## src/rtl/mem_bus_arbiter_pkg.sv

```systemverilog
// Shared types for the mem_bus_arbiter slice: FSM states, grant owner, perf counter width.
package mem_arb_pkg;

    typedef enum logic [1:0] {
        IDLE,
        ISSUE,
        WAIT,
        DONE
    } arb_state_t;

    typedef enum logic {
        OWN_CPU,
        OWN_DMA
    } owner_t;

    localparam int unsigned PERF_W = 16;

    // Saturating increment used by the optional performance counters.
    function automatic logic [PERF_W-1:0] sat_inc(input logic [PERF_W-1:0] v);
        return (&v) ? v : v + PERF_W'(1);
    endfunction

endpackage

```

## src/rtl/mem_bus_arbiter_if.sv

```systemverilog
// Bundle of requester handshakes and RAM strobes around mem_bus_arbiter.
// slave: the arbiter's view. master: the requesters and RAM seen from outside.
interface mem_bus_arbiter_if #(
    parameter int unsigned AW = 8,
    parameter int unsigned DW = 8
);
    logic          cpu_req;
    logic          cpu_we;
    logic [AW-1:0] cpu_addr;
    logic [DW-1:0] cpu_wdata;
    logic          cpu_ready;
    logic          dma_req;
    logic          dma_we;
    logic [AW-1:0] dma_addr;
    logic [DW-1:0] dma_wdata;
    logic          dma_ready;
    logic [DW-1:0] rdata;
    logic          mem_en;
    logic          mem_we;
    logic [AW-1:0] mem_addr;
    logic [DW-1:0] mem_wdata;
    logic [DW-1:0] mem_rdata;
    logic          busy;
    logic          owner_dma;

    modport slave (
        input  cpu_req, cpu_we, cpu_addr, cpu_wdata,
        input  dma_req, dma_we, dma_addr, dma_wdata,
        input  mem_rdata,
        output cpu_ready, dma_ready, rdata,
        output mem_en, mem_we, mem_addr, mem_wdata,
        output busy, owner_dma
    );

    modport master (
        output cpu_req, cpu_we, cpu_addr, cpu_wdata,
        output dma_req, dma_we, dma_addr, dma_wdata,
        output mem_rdata,
        input  cpu_ready, dma_ready, rdata,
        input  mem_en, mem_we, mem_addr, mem_wdata,
        input  busy, owner_dma
    );
endinterface

```

## src/rtl/mem_bus_arbiter_rr_arb2.sv

```systemverilog
// rr_arb2: combinational two-input round-robin pick. Side A is the CPU, side B the DMA.
module rr_arb2
    import mem_arb_pkg::*;
(
    input  logic   req_a,
    input  logic   req_b,
    input  owner_t last_grant,
    output logic   gnt_valid,
    output owner_t gnt_sel
);

    // A lone request wins outright; on a tie the side not granted last time wins.
    always_comb begin
        gnt_valid = req_a | req_b;
        gnt_sel   = OWN_CPU;
        if (req_a && req_b) begin
            gnt_sel = (last_grant == OWN_CPU) ? OWN_DMA : OWN_CPU;
        end else if (req_b) begin
            gnt_sel = OWN_DMA;
        end
    end

endmodule

```

## src/rtl/mem_bus_arbiter.sv

```systemverilog
// mem_bus_arbiter: serialises CPU and DMA accesses to the shared RAM with round-robin
// fairness, sequences the RAM strobes and returns a one-cycle ready to the owner.
// Optional build macro MEM_ARB_PERF_EN adds saturating completion/stall counters.
module mem_bus_arbiter
    import mem_arb_pkg::*;
#(
    parameter int unsigned AW      = 8,
    parameter int unsigned DW      = 8,
    parameter int unsigned RAM_LAT = 2
) (
    input  logic              clk,
    input  logic              reset_cycle,
    mem_bus_arbiter_if.slave  bus
`ifdef MEM_ARB_PERF_EN
    ,
    output logic [PERF_W-1:0] perf_cpu_cnt,
    output logic [PERF_W-1:0] perf_dma_cnt,
    output logic [PERF_W-1:0] perf_stall_cnt
`endif
);

    // Wide enough for RAM_LAT-1 with RAM_LAT up to 7.
    localparam int unsigned CntW = 3;

    arb_state_t    state_q, state_d;
    owner_t        last_grant_q, last_grant_d;
    logic          owner_dma_q, owner_dma_d;
    logic          we_q, we_d;
    logic [AW-1:0] addr_q, addr_d;
    logic [DW-1:0] wdata_q, wdata_d;
    logic [DW-1:0] rdata_q, rdata_d;
    logic [CntW-1:0] cnt_q, cnt_d;

    logic   gnt_valid;
    owner_t gnt_sel;

    rr_arb2 u_rr_arb2 (
        .req_a      (bus.cpu_req),
        .req_b      (bus.dma_req),
        .last_grant (last_grant_q),
        .gnt_valid  (gnt_valid),
        .gnt_sel    (gnt_sel)
    );

    // Next-state logic: grant in IDLE, one issue cycle, optional latency wait, one ready cycle.
    always_comb begin
        state_d      = state_q;
        last_grant_d = last_grant_q;
        owner_dma_d  = owner_dma_q;
        we_d         = we_q;
        addr_d       = addr_q;
        wdata_d      = wdata_q;
        rdata_d      = rdata_q;
        cnt_d        = cnt_q;
        unique case (state_q)
            IDLE: begin
                if (gnt_valid) begin
                    state_d      = ISSUE;
                    last_grant_d = gnt_sel;
                    owner_dma_d  = (gnt_sel == OWN_DMA);
                    if (gnt_sel == OWN_DMA) begin
                        we_d    = bus.dma_we;
                        addr_d  = bus.dma_addr;
                        wdata_d = bus.dma_wdata;
                    end else begin
                        we_d    = bus.cpu_we;
                        addr_d  = bus.cpu_addr;
                        wdata_d = bus.cpu_wdata;
                    end
                end
            end
            ISSUE: begin
                if (we_q) begin
                    state_d = DONE;
                end else if (RAM_LAT == 1) begin
                    rdata_d = bus.mem_rdata;
                    state_d = DONE;
                end else begin
                    cnt_d   = CntW'(RAM_LAT - 1);
                    state_d = WAIT;
                end
            end
            WAIT: begin
                cnt_d = cnt_q - CntW'(1);
                if (cnt_q == CntW'(1)) begin
                    rdata_d = bus.mem_rdata;
                    state_d = DONE;
                end
            end
            DONE: begin
                state_d = IDLE;
            end
            default: begin
                state_d = IDLE;
            end
        endcase
    end

    // State and latched-access registers; reset abandons any access without a ready.
    always_ff @(posedge clk or posedge reset_cycle) begin
        if (reset_cycle) begin
            state_q      <= IDLE;
            last_grant_q <= OWN_DMA;
            owner_dma_q  <= 1'b0;
            we_q         <= 1'b0;
            addr_q       <= '0;
            wdata_q      <= '0;
            rdata_q      <= '0;
            cnt_q        <= '0;
        end else begin
            state_q      <= state_d;
            last_grant_q <= last_grant_d;
            owner_dma_q  <= owner_dma_d;
            we_q         <= we_d;
            addr_q       <= addr_d;
            wdata_q      <= wdata_d;
            rdata_q      <= rdata_d;
            cnt_q        <= cnt_d;
        end
    end

    // Strobes decode from state only, so ready and mem_en can never overlap.
    always_comb begin
        bus.mem_en    = (state_q == ISSUE);
        bus.mem_we    = (state_q == ISSUE) && we_q;
        bus.mem_addr  = addr_q;
        bus.mem_wdata = wdata_q;
        bus.rdata     = rdata_q;
        bus.cpu_ready = (state_q == DONE) && !owner_dma_q;
        bus.dma_ready = (state_q == DONE) && owner_dma_q;
        bus.busy      = (state_q != IDLE);
        bus.owner_dma = owner_dma_q;
    end

`ifdef MEM_ARB_PERF_EN
    logic [PERF_W-1:0] perf_cpu_cnt_q, perf_cpu_cnt_d;
    logic [PERF_W-1:0] perf_dma_cnt_q, perf_dma_cnt_d;
    logic [PERF_W-1:0] perf_stall_cnt_q, perf_stall_cnt_d;
    logic              cpu_stall, dma_stall;

    // A raised request stalls unless its owner is mid-access; waiting in IDLE counts too.
    always_comb begin
        cpu_stall        = bus.cpu_req && !((state_q != IDLE) && !owner_dma_q);
        dma_stall        = bus.dma_req && !((state_q != IDLE) && owner_dma_q);
        perf_cpu_cnt_d   = perf_cpu_cnt_q;
        perf_dma_cnt_d   = perf_dma_cnt_q;
        perf_stall_cnt_d = perf_stall_cnt_q;
        if (state_q == DONE && !owner_dma_q) perf_cpu_cnt_d = sat_inc(perf_cpu_cnt_q);
        if (state_q == DONE && owner_dma_q)  perf_dma_cnt_d = sat_inc(perf_dma_cnt_q);
        if (cpu_stall || dma_stall)          perf_stall_cnt_d = sat_inc(perf_stall_cnt_q);
    end

    // Performance counter registers.
    always_ff @(posedge clk or posedge reset_cycle) begin
        if (reset_cycle) begin
            perf_cpu_cnt_q   <= '0;
            perf_dma_cnt_q   <= '0;
            perf_stall_cnt_q <= '0;
        end else begin
            perf_cpu_cnt_q   <= perf_cpu_cnt_d;
            perf_dma_cnt_q   <= perf_dma_cnt_d;
            perf_stall_cnt_q <= perf_stall_cnt_d;
        end
    end

    assign perf_cpu_cnt   = perf_cpu_cnt_q;
    assign perf_dma_cnt   = perf_dma_cnt_q;
    assign perf_stall_cnt = perf_stall_cnt_q;
`endif

endmodule
```

## src/flat_wrapper.sv

```systemverilog
// flat-port wrapper written by rule: the top's interface ports become plain ports
module mem_bus_arbiter_flat import mem_arb_pkg::*;
#(
    parameter int unsigned AW      = 8,
    parameter int unsigned DW      = 8,
    parameter int unsigned RAM_LAT = 2
)
  (clk, reset_cycle, bus_cpu_req, bus_cpu_we, bus_cpu_addr, bus_cpu_wdata, bus_dma_req, bus_dma_we, bus_dma_addr, bus_dma_wdata, bus_mem_rdata, bus_cpu_ready, bus_dma_ready, bus_rdata, bus_mem_en, bus_mem_we, bus_mem_addr, bus_mem_wdata, bus_busy, bus_owner_dma);
  mem_bus_arbiter_if #(.AW(AW), .DW(DW)) bus_i ();
  input  logic clk;
  input  logic reset_cycle;
  input wire logic [$bits(bus_i.cpu_req)-1:0] bus_cpu_req;
  input wire logic [$bits(bus_i.cpu_we)-1:0] bus_cpu_we;
  input wire logic [$bits(bus_i.cpu_addr)-1:0] bus_cpu_addr;
  input wire logic [$bits(bus_i.cpu_wdata)-1:0] bus_cpu_wdata;
  input wire logic [$bits(bus_i.dma_req)-1:0] bus_dma_req;
  input wire logic [$bits(bus_i.dma_we)-1:0] bus_dma_we;
  input wire logic [$bits(bus_i.dma_addr)-1:0] bus_dma_addr;
  input wire logic [$bits(bus_i.dma_wdata)-1:0] bus_dma_wdata;
  input wire logic [$bits(bus_i.mem_rdata)-1:0] bus_mem_rdata;
  output wire logic [$bits(bus_i.cpu_ready)-1:0] bus_cpu_ready;
  output wire logic [$bits(bus_i.dma_ready)-1:0] bus_dma_ready;
  output wire logic [$bits(bus_i.rdata)-1:0] bus_rdata;
  output wire logic [$bits(bus_i.mem_en)-1:0] bus_mem_en;
  output wire logic [$bits(bus_i.mem_we)-1:0] bus_mem_we;
  output wire logic [$bits(bus_i.mem_addr)-1:0] bus_mem_addr;
  output wire logic [$bits(bus_i.mem_wdata)-1:0] bus_mem_wdata;
  output wire logic [$bits(bus_i.busy)-1:0] bus_busy;
  output wire logic [$bits(bus_i.owner_dma)-1:0] bus_owner_dma;
  assign bus_i.cpu_req = bus_cpu_req;
  assign bus_i.cpu_we = bus_cpu_we;
  assign bus_i.cpu_addr = bus_cpu_addr;
  assign bus_i.cpu_wdata = bus_cpu_wdata;
  assign bus_i.dma_req = bus_dma_req;
  assign bus_i.dma_we = bus_dma_we;
  assign bus_i.dma_addr = bus_dma_addr;
  assign bus_i.dma_wdata = bus_dma_wdata;
  assign bus_i.mem_rdata = bus_mem_rdata;
  assign bus_cpu_ready = bus_i.cpu_ready;
  assign bus_dma_ready = bus_i.dma_ready;
  assign bus_rdata = bus_i.rdata;
  assign bus_mem_en = bus_i.mem_en;
  assign bus_mem_we = bus_i.mem_we;
  assign bus_mem_addr = bus_i.mem_addr;
  assign bus_mem_wdata = bus_i.mem_wdata;
  assign bus_busy = bus_i.busy;
  assign bus_owner_dma = bus_i.owner_dma;
  mem_bus_arbiter #(.AW(AW), .DW(DW), .RAM_LAT(RAM_LAT)) u_core (.clk(clk), .reset_cycle(reset_cycle), .bus(bus_i));
endmodule
```

## config.mk

```make
export PLATFORM = asap7
export DESIGN_NAME = mem_bus_arbiter_flat
export DESIGN_NICKNAME = d
export VERILOG_FILES = /design/src/rtl/mem_bus_arbiter_pkg.sv /design/src/rtl/mem_bus_arbiter_if.sv /design/src/rtl/mem_bus_arbiter_rr_arb2.sv /design/src/rtl/mem_bus_arbiter.sv /design/src/flat_wrapper.sv
export SDC_FILE = /design/constraint.sdc
export NUM_CORES = 1
export LEC_CHECK = 0
export BUFFER_PORTS_ARGS = -buffer_cell BUFx2_ASAP7_75t_R
export CAP_MARGIN = 10
export CORE_MARGIN = 1.2
export CORE_UTILIZATION = 46
export CORNER = TC
export DETAILED_ROUTE_END_ITERATION = 8
export PLACE_DENSITY = 0.77
export SLEW_MARGIN = 20
export SYNTH_ARGS = -nofsm -noshare
export SYNTH_HDL_FRONTEND = slang
export SYNTH_SLANG_ARGS = --single-unit
```

## constraint.sdc

```tcl
# times in ps, capacitances in fF
create_clock -name clk -period 220 [get_ports clk]
set_input_delay 33 -clock clk [delete_from_list [all_inputs] [get_ports clk]]
set_output_delay 33 -clock clk [all_outputs]
set_load 1 [all_outputs]
```

; ---- Word-level counts from Yosys, hierarchy flattened
; Index checks and enable logic that the tools add are counted.
[totals]
reg_bits = 32
word_cells = 41
inputBits = 46
out_inout_bits = 30
[op_classes]
bitwise_logic = 1
mux = 12
n_eq_ne = 7
add_sub_neg = 1
reduce_logical = 12
[op_table]
columns = op, n
row1 = two-way mux 8 bit, 2
row2 = one-hot mux 2 bit (4 select lines), 1
row3 = AND reduction 2 bit, 4
row4 = one-hot mux 3 bit (2 select lines), 1
row5 = two-way mux 1 bit, 5
row6 = "== test 2 bit, second input constant", 2
row7 = logical AND 1 bit, 4
row8 = two-way mux 2 bit, 2
row9 = "!= test 2 x 1 -> 1 bit, second input constant", 2
row10 = nonzero test 2 bit, 2
row11 = "== test 3 x 1 -> 1 bit, second input constant", 1
row12 = two-way mux 3 bit, 1
row13 = "subtractor 3 x 1 -> 3 bit, second input constant", 1
row14 = "== test 2 x 1 -> 1 bit, second input constant", 1
row15 = logical NOT 2 bit, 1
row16 = "!= test 2 bit, second input constant", 1
row17 = logical NOT 1 bit, 1
row18 = OR 1 bit, 1

; ---- Logic depth before layout (Yosys ltp)
; Gate-level depths: netlist of run 1.
[logic_depth]
word_depth = 3
ltp_mapped = 7
mapped_depth_nobuf = 4

; ---- By module
; From an unflattened synthesis of run 1, not the netlist that was laid out.
[hier_totals]
cells_unflattened = 192
hier_area_um2 = 25.909
[by_module_without_submodules]
columns = mod, instances, seq_area_each_um2, cells_per_inst, area_per_inst_um2
row1 = mem_bus_arbiter, 1, 12.131, 189, 25.646
row2 = rr_arb2, 1, 0.000, 3, 0.262

; ---- Least setup slack after synthesis of run 1
; No wires, ideal clock.
[synth_path]
kind = register -> register
from = reg u_core.state_q[0]
to = reg u_core.wdata_q[1], in the netlist u_core.bus.mem_wdata[1]
synth_period_minus_slack_ps = 220.5
arrival_ps = 192.0
stages_incl_launch_ff = 8
slack_ps = -0.5
path_buffers = 3
required_time_ps = 191.5
cell_sequence = DFFASRHQNx1 BUFx12f NAND2x2 AO21x2 BUFx12f BUFx12f AOI21x1 AOI22x1
[synth_between]
elab_chain_len = 2
[synth_rtl]
columns = element, line
row1 = "start, declared", mem_bus_arbiter.sv:25  ; arb_state_t state_q, state_d;
row2 = "start signal, assigned", mem_bus_arbiter.sv:111  ; state_q <= state_d;
row3 = logical NOT 2 bit, mem_bus_arbiter.sv:55  ; unique case (state_q)
row4 = AND reduction 2 bit (no source line), -
row5 = "end signal, assigned", mem_bus_arbiter.sv:116  ; wdata_q <= wdata_d;
row6 = "end, declared", mem_bus_arbiter.sv:30  ; logic [DW-1:0] wdata_q, wdata_d;
; No other way between the ends.
; A chain may end at the register's enable or synchronous reset.

; ---- Worst setup path after layout of run 1
[layout_path]
from = reg u_core.state_q[0]
to = out bus_dma_ready
[layout_between]
elab_chain_len = 2
[layout_rtl]
columns = element, line
row1 = == test 2 bit, mem_bus_arbiter.sv:130  ; bus.dma_ready = (state_q == DONE) && owner_dma_q;
row2 = logical AND 1 bit, mem_bus_arbiter.sv:130
row3 = "end, declared", flat_wrapper.sv:22  ; output wire logic [$bits(bus_i.dma_ready)-1:0] bus_dma_ready;
; No other way between the ends.

==> flow_summary.yaml, run 1 <==
synth:
  synth-async-reset-ratio_pct: 100
  number_of_synthesized_register_bits: 32
  synthesis.area_per_instance_sq_um: 0.148
  yosys-top-cells-count: "INVx1_ASAP7_75t_R (34), DFFASRHQNx1_ASAP7_75t_R (32), NAND2x1_ASAP7_75t_R (19)"
  synth_most_common_cell: "INVx1_ASAP7_75t_R"
  synthesis.instances: 176
  synth.top_cell.area_share_pct: 46.7
  yosysWarnings: 1
  synth_top_cells_by_area: "DFFASRHQNx1_ASAP7_75t_R (47%), AOI22x1_ASAP7_75t_R (9.5%), AOI21x1_ASAP7_75t_R (7.6%)"
  flip_flop_cell_with_the_highest_count_after_synthesis: "DFFASRHQNx1_ASAP7_75t_R"
  seq_area_frac_synth_pct: 46.7
  synthDominantAreaCellType: "DFFASRHQNx1_ASAP7_75t_R"
  synth.lib_cells_used.distinct: 27
  syn_area_sq_um: 26.0
die:
  die-height_um: 9.91
  initial_utilization_pct: 47.8
  die_area_sq_um: 98.3
  die_w_um: 9.91
  row_count: 27
  io_pins: 76
  core_area_sq_um: 54.3
routing:
  routed-wl-m4_um: 69
  drtIter0Drc: 23
  antenna_violating_nets_post_route: 0
  vias_per_cell: 5.68
  detail_route.wirelength.m2_um: 217
  drt_first_pass_iters: 4
  wl_per_cell_um: 1.60
  m3_wirelength_um: 265
  dr_total_vias: 2123
  drc: 0
  route.final.wire_length_um: 597
sta:
  final.hold.worst_slack_ps: 2.44
  maxSlewHeadroom_pct: 69.6
  fin_ws_ps: -28.8
  timing.setup.tns_ps: -564
  min_period_ps: 249
  slew_viol_final: 0
  finalSetupViolations: 35
  maxClockFrequency_ghz: 4.02
  finalHoldViolations: 0
  final.setup_skew_ps: 4.05
  rsz_0062_raised_after_global_routing: "yes"
  worst_slew_pin_slew_ps: 97.2
  fin_crit_sh_pct: 113
pwr:
  finalPower_uw: 1120
  p_leak_uw: 0.0279
  power-per-cell-area_nw_per_um2: 29500
  ir_worst_vdd_v: 0.00691
global_routing:
  grtUsageTotal_pct: 7.43
  grt_pass1_wl_um: 935
  globalRouteOverflowTotal: 0
  grt_max_degree: 19
  vias_in_the_first_global_route: 2056
clock_network:
  cts.sink_count: 32
  h_tree_depth: 2
  tritoncts: "done"
  cts_made_buffers: 5
  clkLatencyLatePin_ps: 50
  cts_root_buf: "BUFx2_ASAP7_75t_R"
  path_clk_slew_ps: 31
  cts.path.max_buffers: 2
finish:
  final_core_utilization_pct: 70.0
  area_delta_synth_final_pct: 46.4
  post_route_cells_drive_above_1_share_pct: 48.1
  layout.nets: 365
  antenna_cells: 0
setup_path:
  arrival_ps: 216
  r2r_setup_slk_ps: -26
  worst-endpoint-required_ps: 187
  setup_crit_end_kind: "output pin"
  crit_path_max_fanout: 3
  timing.critical_path.from_type: "flop"
  worst_r2r_path_depth: 7
  worst-setup-path-type: "flop to output pin"
placement:
  dpl.hpwl_um: 451
  pre_cts_ws_ps: -6.53
  finalWeightedCongestion: 0.534
  place.port_buffers: 75
worst_hold_path:
  min_path_cells: 3
  hold_class: "primary input to flop"
outcome:
  violations: "setup timing"
  outcome: "finished, violations left"
run:
  max_cap_violations: 0
[power breakdown]
group          internal, uW  switching (uW)
clock network          76.1            58.5
logic                   337             290
registers               304            56.0
total                   718             405
[through the flow]
| step | instances | instance area (sq um) |
|---|---|---|
| finish | 374 | 38.0 |
| global route | 374 | 38.0 |
| CTS | 361 | 36.9 |
| detailed placement | 341 | 34.3 |
| global placement | 341 | 34.3 |
| floorplan | 207 | 27.3 |
[path summary, 6_finish.rpt]
path,start,end
max reg2reg,u_core.state_q[1],u_core.bus.mem_addr[5]
max in group asynchronous,reset_cycle,u_core.last_grant_q
min,bus_dma_wdata[1],u_core.bus.mem_wdata[1]
min in group asynchronous,reset_cycle,u_core.bus.rdata[2]
min reg2reg,u_core.bus.mem_addr[3],u_core.bus.mem_addr[3]
max,u_core.state_q[0],bus_dma_ready
[per-layer routing]
layer / GRT usage [%] / share of wire (%)
M7: 0 / 0
M6: 0 / 0
M5: 3.55 / 7.5
M4: 3.21 / 12
M3: 13.7 / 44
M2: 16.3 / 36
[state kept, by name (all words and copies together) (netlist names)]
register,count
u_core.bus.mem_addr,8
u_core.cnt_q,3
u_core.we_q,1
u_core.state_q,2
u_core.last_grant_q,1
u_core.bus.owner_dma,1
u_core.bus.rdata,8
u_core.bus.mem_wdata,8
[critical path, stage by stage (launching register included)]
cell and delay (ps):
DFFASRHQNx1_ASAP7_75t_R 80, BUFx3_ASAP7_75t_R 30, OR3x1_ASAP7_75t_R 29, INVx1_ASAP7_75t_R 10
BUFx3_ASAP7_75t_R 17
[cell families (layout without fill, tap and decap cells)]
family,Yosys count,in the layout,share of synthesized area (%)
AO/OA/AOI/OAI,54,54,25.1
buffers and inverters,47,160,13.2
AND/OR/NAND/NOR,41,41,14.2
flip-flops,32,32,46.7
other,1,32,0.168
XOR/XNOR,1,1,0.618
[cells in the final DEF (no fill, tap or decap)]
master,n
AND2x4_ASAP7_75t_R,1
AO21x2_ASAP7_75t_R,2
OAI21x1_ASAP7_75t_R,3
BUFx6f_ASAP7_75t_R,14
INVx1_ASAP7_75t_R,33
OR4x1_ASAP7_75t_R,1
OR2x2_ASAP7_75t_R,8
NAND2x1_ASAP7_75t_R,18
BUFx8_ASAP7_75t_R,1
AOI21x1_ASAP7_75t_R,17
AND3x1_ASAP7_75t_R,5
AO21x1_ASAP7_75t_R,4
DFFASRHQNx1_ASAP7_75t_R,32
INVx2_ASAP7_75t_R,1
TIEHIx1_ASAP7_75t_R,32
OA211x2_ASAP7_75t_R,2
BUFx10_ASAP7_75t_R,2
OR5x1_ASAP7_75t_R,1
BUFx3_ASAP7_75t_R,19
AND2x2_ASAP7_75t_R,1
INVx3_ASAP7_75t_R,1
NAND2x2_ASAP7_75t_R,2
INVx4_ASAP7_75t_R,1
NOR2x1_ASAP7_75t_R,1
NOR2x2_ASAP7_75t_R,1
XOR2x2_ASAP7_75t_R,1
BUFx2_ASAP7_75t_R,88
OR3x1_ASAP7_75t_R,2
OA21x2_ASAP7_75t_R,9
AOI22x1_ASAP7_75t_R,17
[layout make-up]
class / instances / area, sq um
Timing Repair Buffer: 116 / 9.75
Tap cell: 54 / 1.57
Inverter: 36 / 1.66
Fill cell: 306 / 16.3
Sequential cell: 32 / 12.1
Multi-Input combinational cell: 96 / 10.5
Clock buffer: 8 / 0.948
Tie cell: 32 / 1.40
[timing repair]
action / 4_1_cts / 5_1_grt
cloned: 1 / 1
endpoints found under the setup margin: 21 / 37
resized for setup: 17 / 8
setup buffers: 10 / 1
hold endpoints to repair: 8 / 7
hold buffers: 1 / 12
pin swaps: 8 / 5
Power figures use the tool's default switching activity.
==> run 2, diff against run 1 <==
--- a/config.mk
+++ b/config.mk
@@ -8,10 +8,10 @@
 export BUFFER_PORTS_ARGS = -buffer_cell BUFx2_ASAP7_75t_R
 export CAP_MARGIN = 10
 export CORE_MARGIN = 1.2
-export CORE_UTILIZATION = 46
+export CORE_UTILIZATION = 35
 export CORNER = TC
 export DETAILED_ROUTE_END_ITERATION = 8
-export PLACE_DENSITY = 0.77
+export PLACE_DENSITY = 0.62
 export SLEW_MARGIN = 20
 export SYNTH_ARGS = -nofsm -noshare
 export SYNTH_HDL_FRONTEND = slang
==> run 2 against run 1 <==
The run still ends with setup timing unresolved. Cell area rose by 3.0%. Fmax up 3.4%. Die area grew 23%. Cell count rose by 7.5%. Register-to-register slack improved by 18 ps. Non-clock buffer count grew 20. Routed wire length down 1.3%. Critical endpoint is now bus_mem_we.
==> flow_summary.yaml, run 2 (synthesis results as in run 1) <==
setup_path:
  critPathMaxStageDelay_ps: 65
  crit_path_max_fanout: 4
  cell_chain_of_the_critical_path: "BUFx3 > INVx4 > BUFx6f > AND3x1 > BUFx3"
  setup.worst_path.start: "u_core.state_q[0]"
  r2r_setup_slk_ps: -8
  path_common_cell: "BUFx3_ASAP7_75t_R"
  worst_r2r_path_depth: 5
  reg2reg_to: "u_core.bus.rdata[7]"
  setup_crit_end_kind: "output pin"
  crit_path_end: "bus_mem_we"
  arrival_ps: 208
  worst-endpoint-required_ps: 187
  r2r_start: "u_core.state_q[1]"
  timing.critical_path.from_type: "flop"
  worst-setup-path-type: "flop to output pin"
  timing.critical_path.slowest_stage_cell: "DFFASRHQNx1_ASAP7_75t_R"
clock_network:
  cts.sink_count: 32
  h_tree_depth: 2
  cts_made_buffers: 5
  cts_root_buf: "BUFx2_ASAP7_75t_R"
  tritoncts: "done"
  cts.path.max_buffers: 2
  path_clk_slew_ps: 30
  clkLatencyLatePin_ps: 51
routing:
  antenna_violating_nets_post_route: 0
  wl_per_cell_um: 1.47
  dr_total_vias: 2158
  drtIter0Drc: 44
  route.final.wire_length_um: 589
  drt_first_pass_iters: 2
  drc: 0
  vias_per_cell: 5.37
sta:
  maxSlewHeadroom_pct: 69.6
  rsz_0062_raised_after_global_routing: "yes"
  maxClockFrequency_ghz: 4.15
  worst_slew_pin_slew_ps: 97.1
  fin_crit_sh_pct: 109
  final.setup_skew_ps: 4.60
  slew_viol_final: 0
  finalHoldViolations: 0
  timing.setup.tns_ps: -128
  fin_ws_ps: -20.7
  min_period_ps: 241
  finalSetupViolations: 18
outcome:
  outcome: "finished, violations left"
  violations: "setup timing"
global_routing:
  grtUsageTotal_pct: 5.88
  vias_in_the_first_global_route: 1990
  globalRouteOverflowTotal: 0
  grt_max_degree: 19
  grt_pass1_wl_um: 918
finish:
  layout.nets: 385
  finalNonFillerCells: 402
  nFillCells: 434
  area_delta_synth_final_pct: 50.8
  leading_cell_types_in_the_layout_fill_and_taps_excluded: "BUFx2_ASAP7_75t_R (109), INVx1_ASAP7_75t_R (34), DFFASRHQNx1_ASAP7_75t_R (32), TIEHIx1_ASAP7_75t_R (32), BUFx3_ASAP7_75t_R (25)"
  antenna_cells: 0
  post_route_cells_drive_above_1_share_pct: 50.6
  layout_commonest_cell: "BUFx2_ASAP7_75t_R"
run:
  max_cap_violations: 0
die:
  io_pins: 76
  die-height_um: 11.0
  die_w_um: 11.0
  core_area_sq_um: 71.4
  die_area_sq_um: 121
  initial_utilization_pct: 36.4
  row_count: 31
pwr:
  power-per-cell-area_nw_per_um2: 27900
  p_leak_uw: 0.0282
  finalPower_uw: 1090
  ir_worst_vdd_v: 0.00595
placement:
  finalWeightedCongestion: 0.517
  place.port_buffers: 75
  place.detailed.instances: 350
  dpl.hpwl_um: 453
worst_hold_path:
  hold_class: "primary input to flop"
  min_path_cells: 3
==> run 2: cell types whose count changed in the layout (fill, tap and decap cells not counted) <==
cell,before,now
BUFx2_ASAP7_75t_R,88,109
NAND2x1_ASAP7_75t_R,18,19
AND2x2_ASAP7_75t_R,1,2
INVx1_ASAP7_75t_R,33,34
BUFx3_ASAP7_75t_R,19,25
INVx2_ASAP7_75t_R,1,0
BUFx6f_ASAP7_75t_R,14,7
AND2x4_ASAP7_75t_R,1,0
NAND2x2_ASAP7_75t_R,2,1
==> run 2: worst min path at each step <==
stage / start / endpoint / slack, ps
2_1_floorplan: bus_dma_addr[7] / u_core.bus.mem_addr[7] / 42
3_3_place_gp: reset_cycle / u_core.bus.owner_dma / 51
3_5_place_dp: reset_cycle / u_core.bus.owner_dma / 51
4_1_cts: bus_dma_wdata[1] / u_core.bus.mem_wdata[1] / 0.02
5_1_grt: bus_dma_wdata[6] / u_core.bus.mem_wdata[6] / 0.9
6_report: bus_dma_wdata[6] / u_core.bus.mem_wdata[6] / 5
==> run 2: worst max-delay path, delay by kind of cell (launching register included) <==
family,cells,cell delay [ps]
DFF,1,65
and+or+nand+nor,1,24
buffers and inverters,4,68
==> run 2: power breakdown <==
group | switching [uW] | leakage [uW] | total [uW] | internal [uW]
logic | 279 | 0.0212 | 601 | 322
clock network | 58.5 | 0.00119 | 135 | 76.1
registers | 52.7 | 0.00587 | 357 | 304
==> run 2: final cells by class <==
cell class / instances / area, sq um / area share (%)
timing repair buffer: 136 / 10.8 / 27.6
tap: 62 / 1.81 / 4.62
tie: 32 / 1.40 / 3.58
inverter: 36 / 1.65 / 4.21
multi-input combinational: 96 / 10.4 / 26.6
sequential: 32 / 12.1 / 31.0
clock buffer: 8 / 0.948 / 2.42
==> run 2: layer usage <==
metal | vias to the layer above | track usage, % | wire length, um
M1 | 858 | - | -
M6 | 0 | 0 | 0
M7 | - | 0 | 0
M5 | 0 | 3.00 | 39
M4 | 43 | 3.06 | 55
M2 | 1134 | 13.2 | 240
M3 | 123 | 9.99 | 253
==> run 2: metrics by stage <==
step           setup slack, ps  cell area (sq um)  util (%)  hold WS [ps]
4_1_cts                  -23.2               36.7      51.3        0.0169
3_5_place_dp             -1.82               34.6      48.4          51.1
2_1_floorplan            0.771               27.3         -          42.2
6_report                 -20.7               39.1      54.8          4.50
5_1_grt                  -32.0               39.1      54.8         0.876
3_3_place_gp             -1.21               34.6      48.4          50.7
==> run 2: repair_timing <==
item                                    CTS  global route
resized for setup                         8             2
gates cloned                              2             0
pin swaps                                 3             5
setup buffers                             6             3
hold endpoints to repair                  7            16
endpoints found under the setup margin   20            33
hold buffers                              3            30
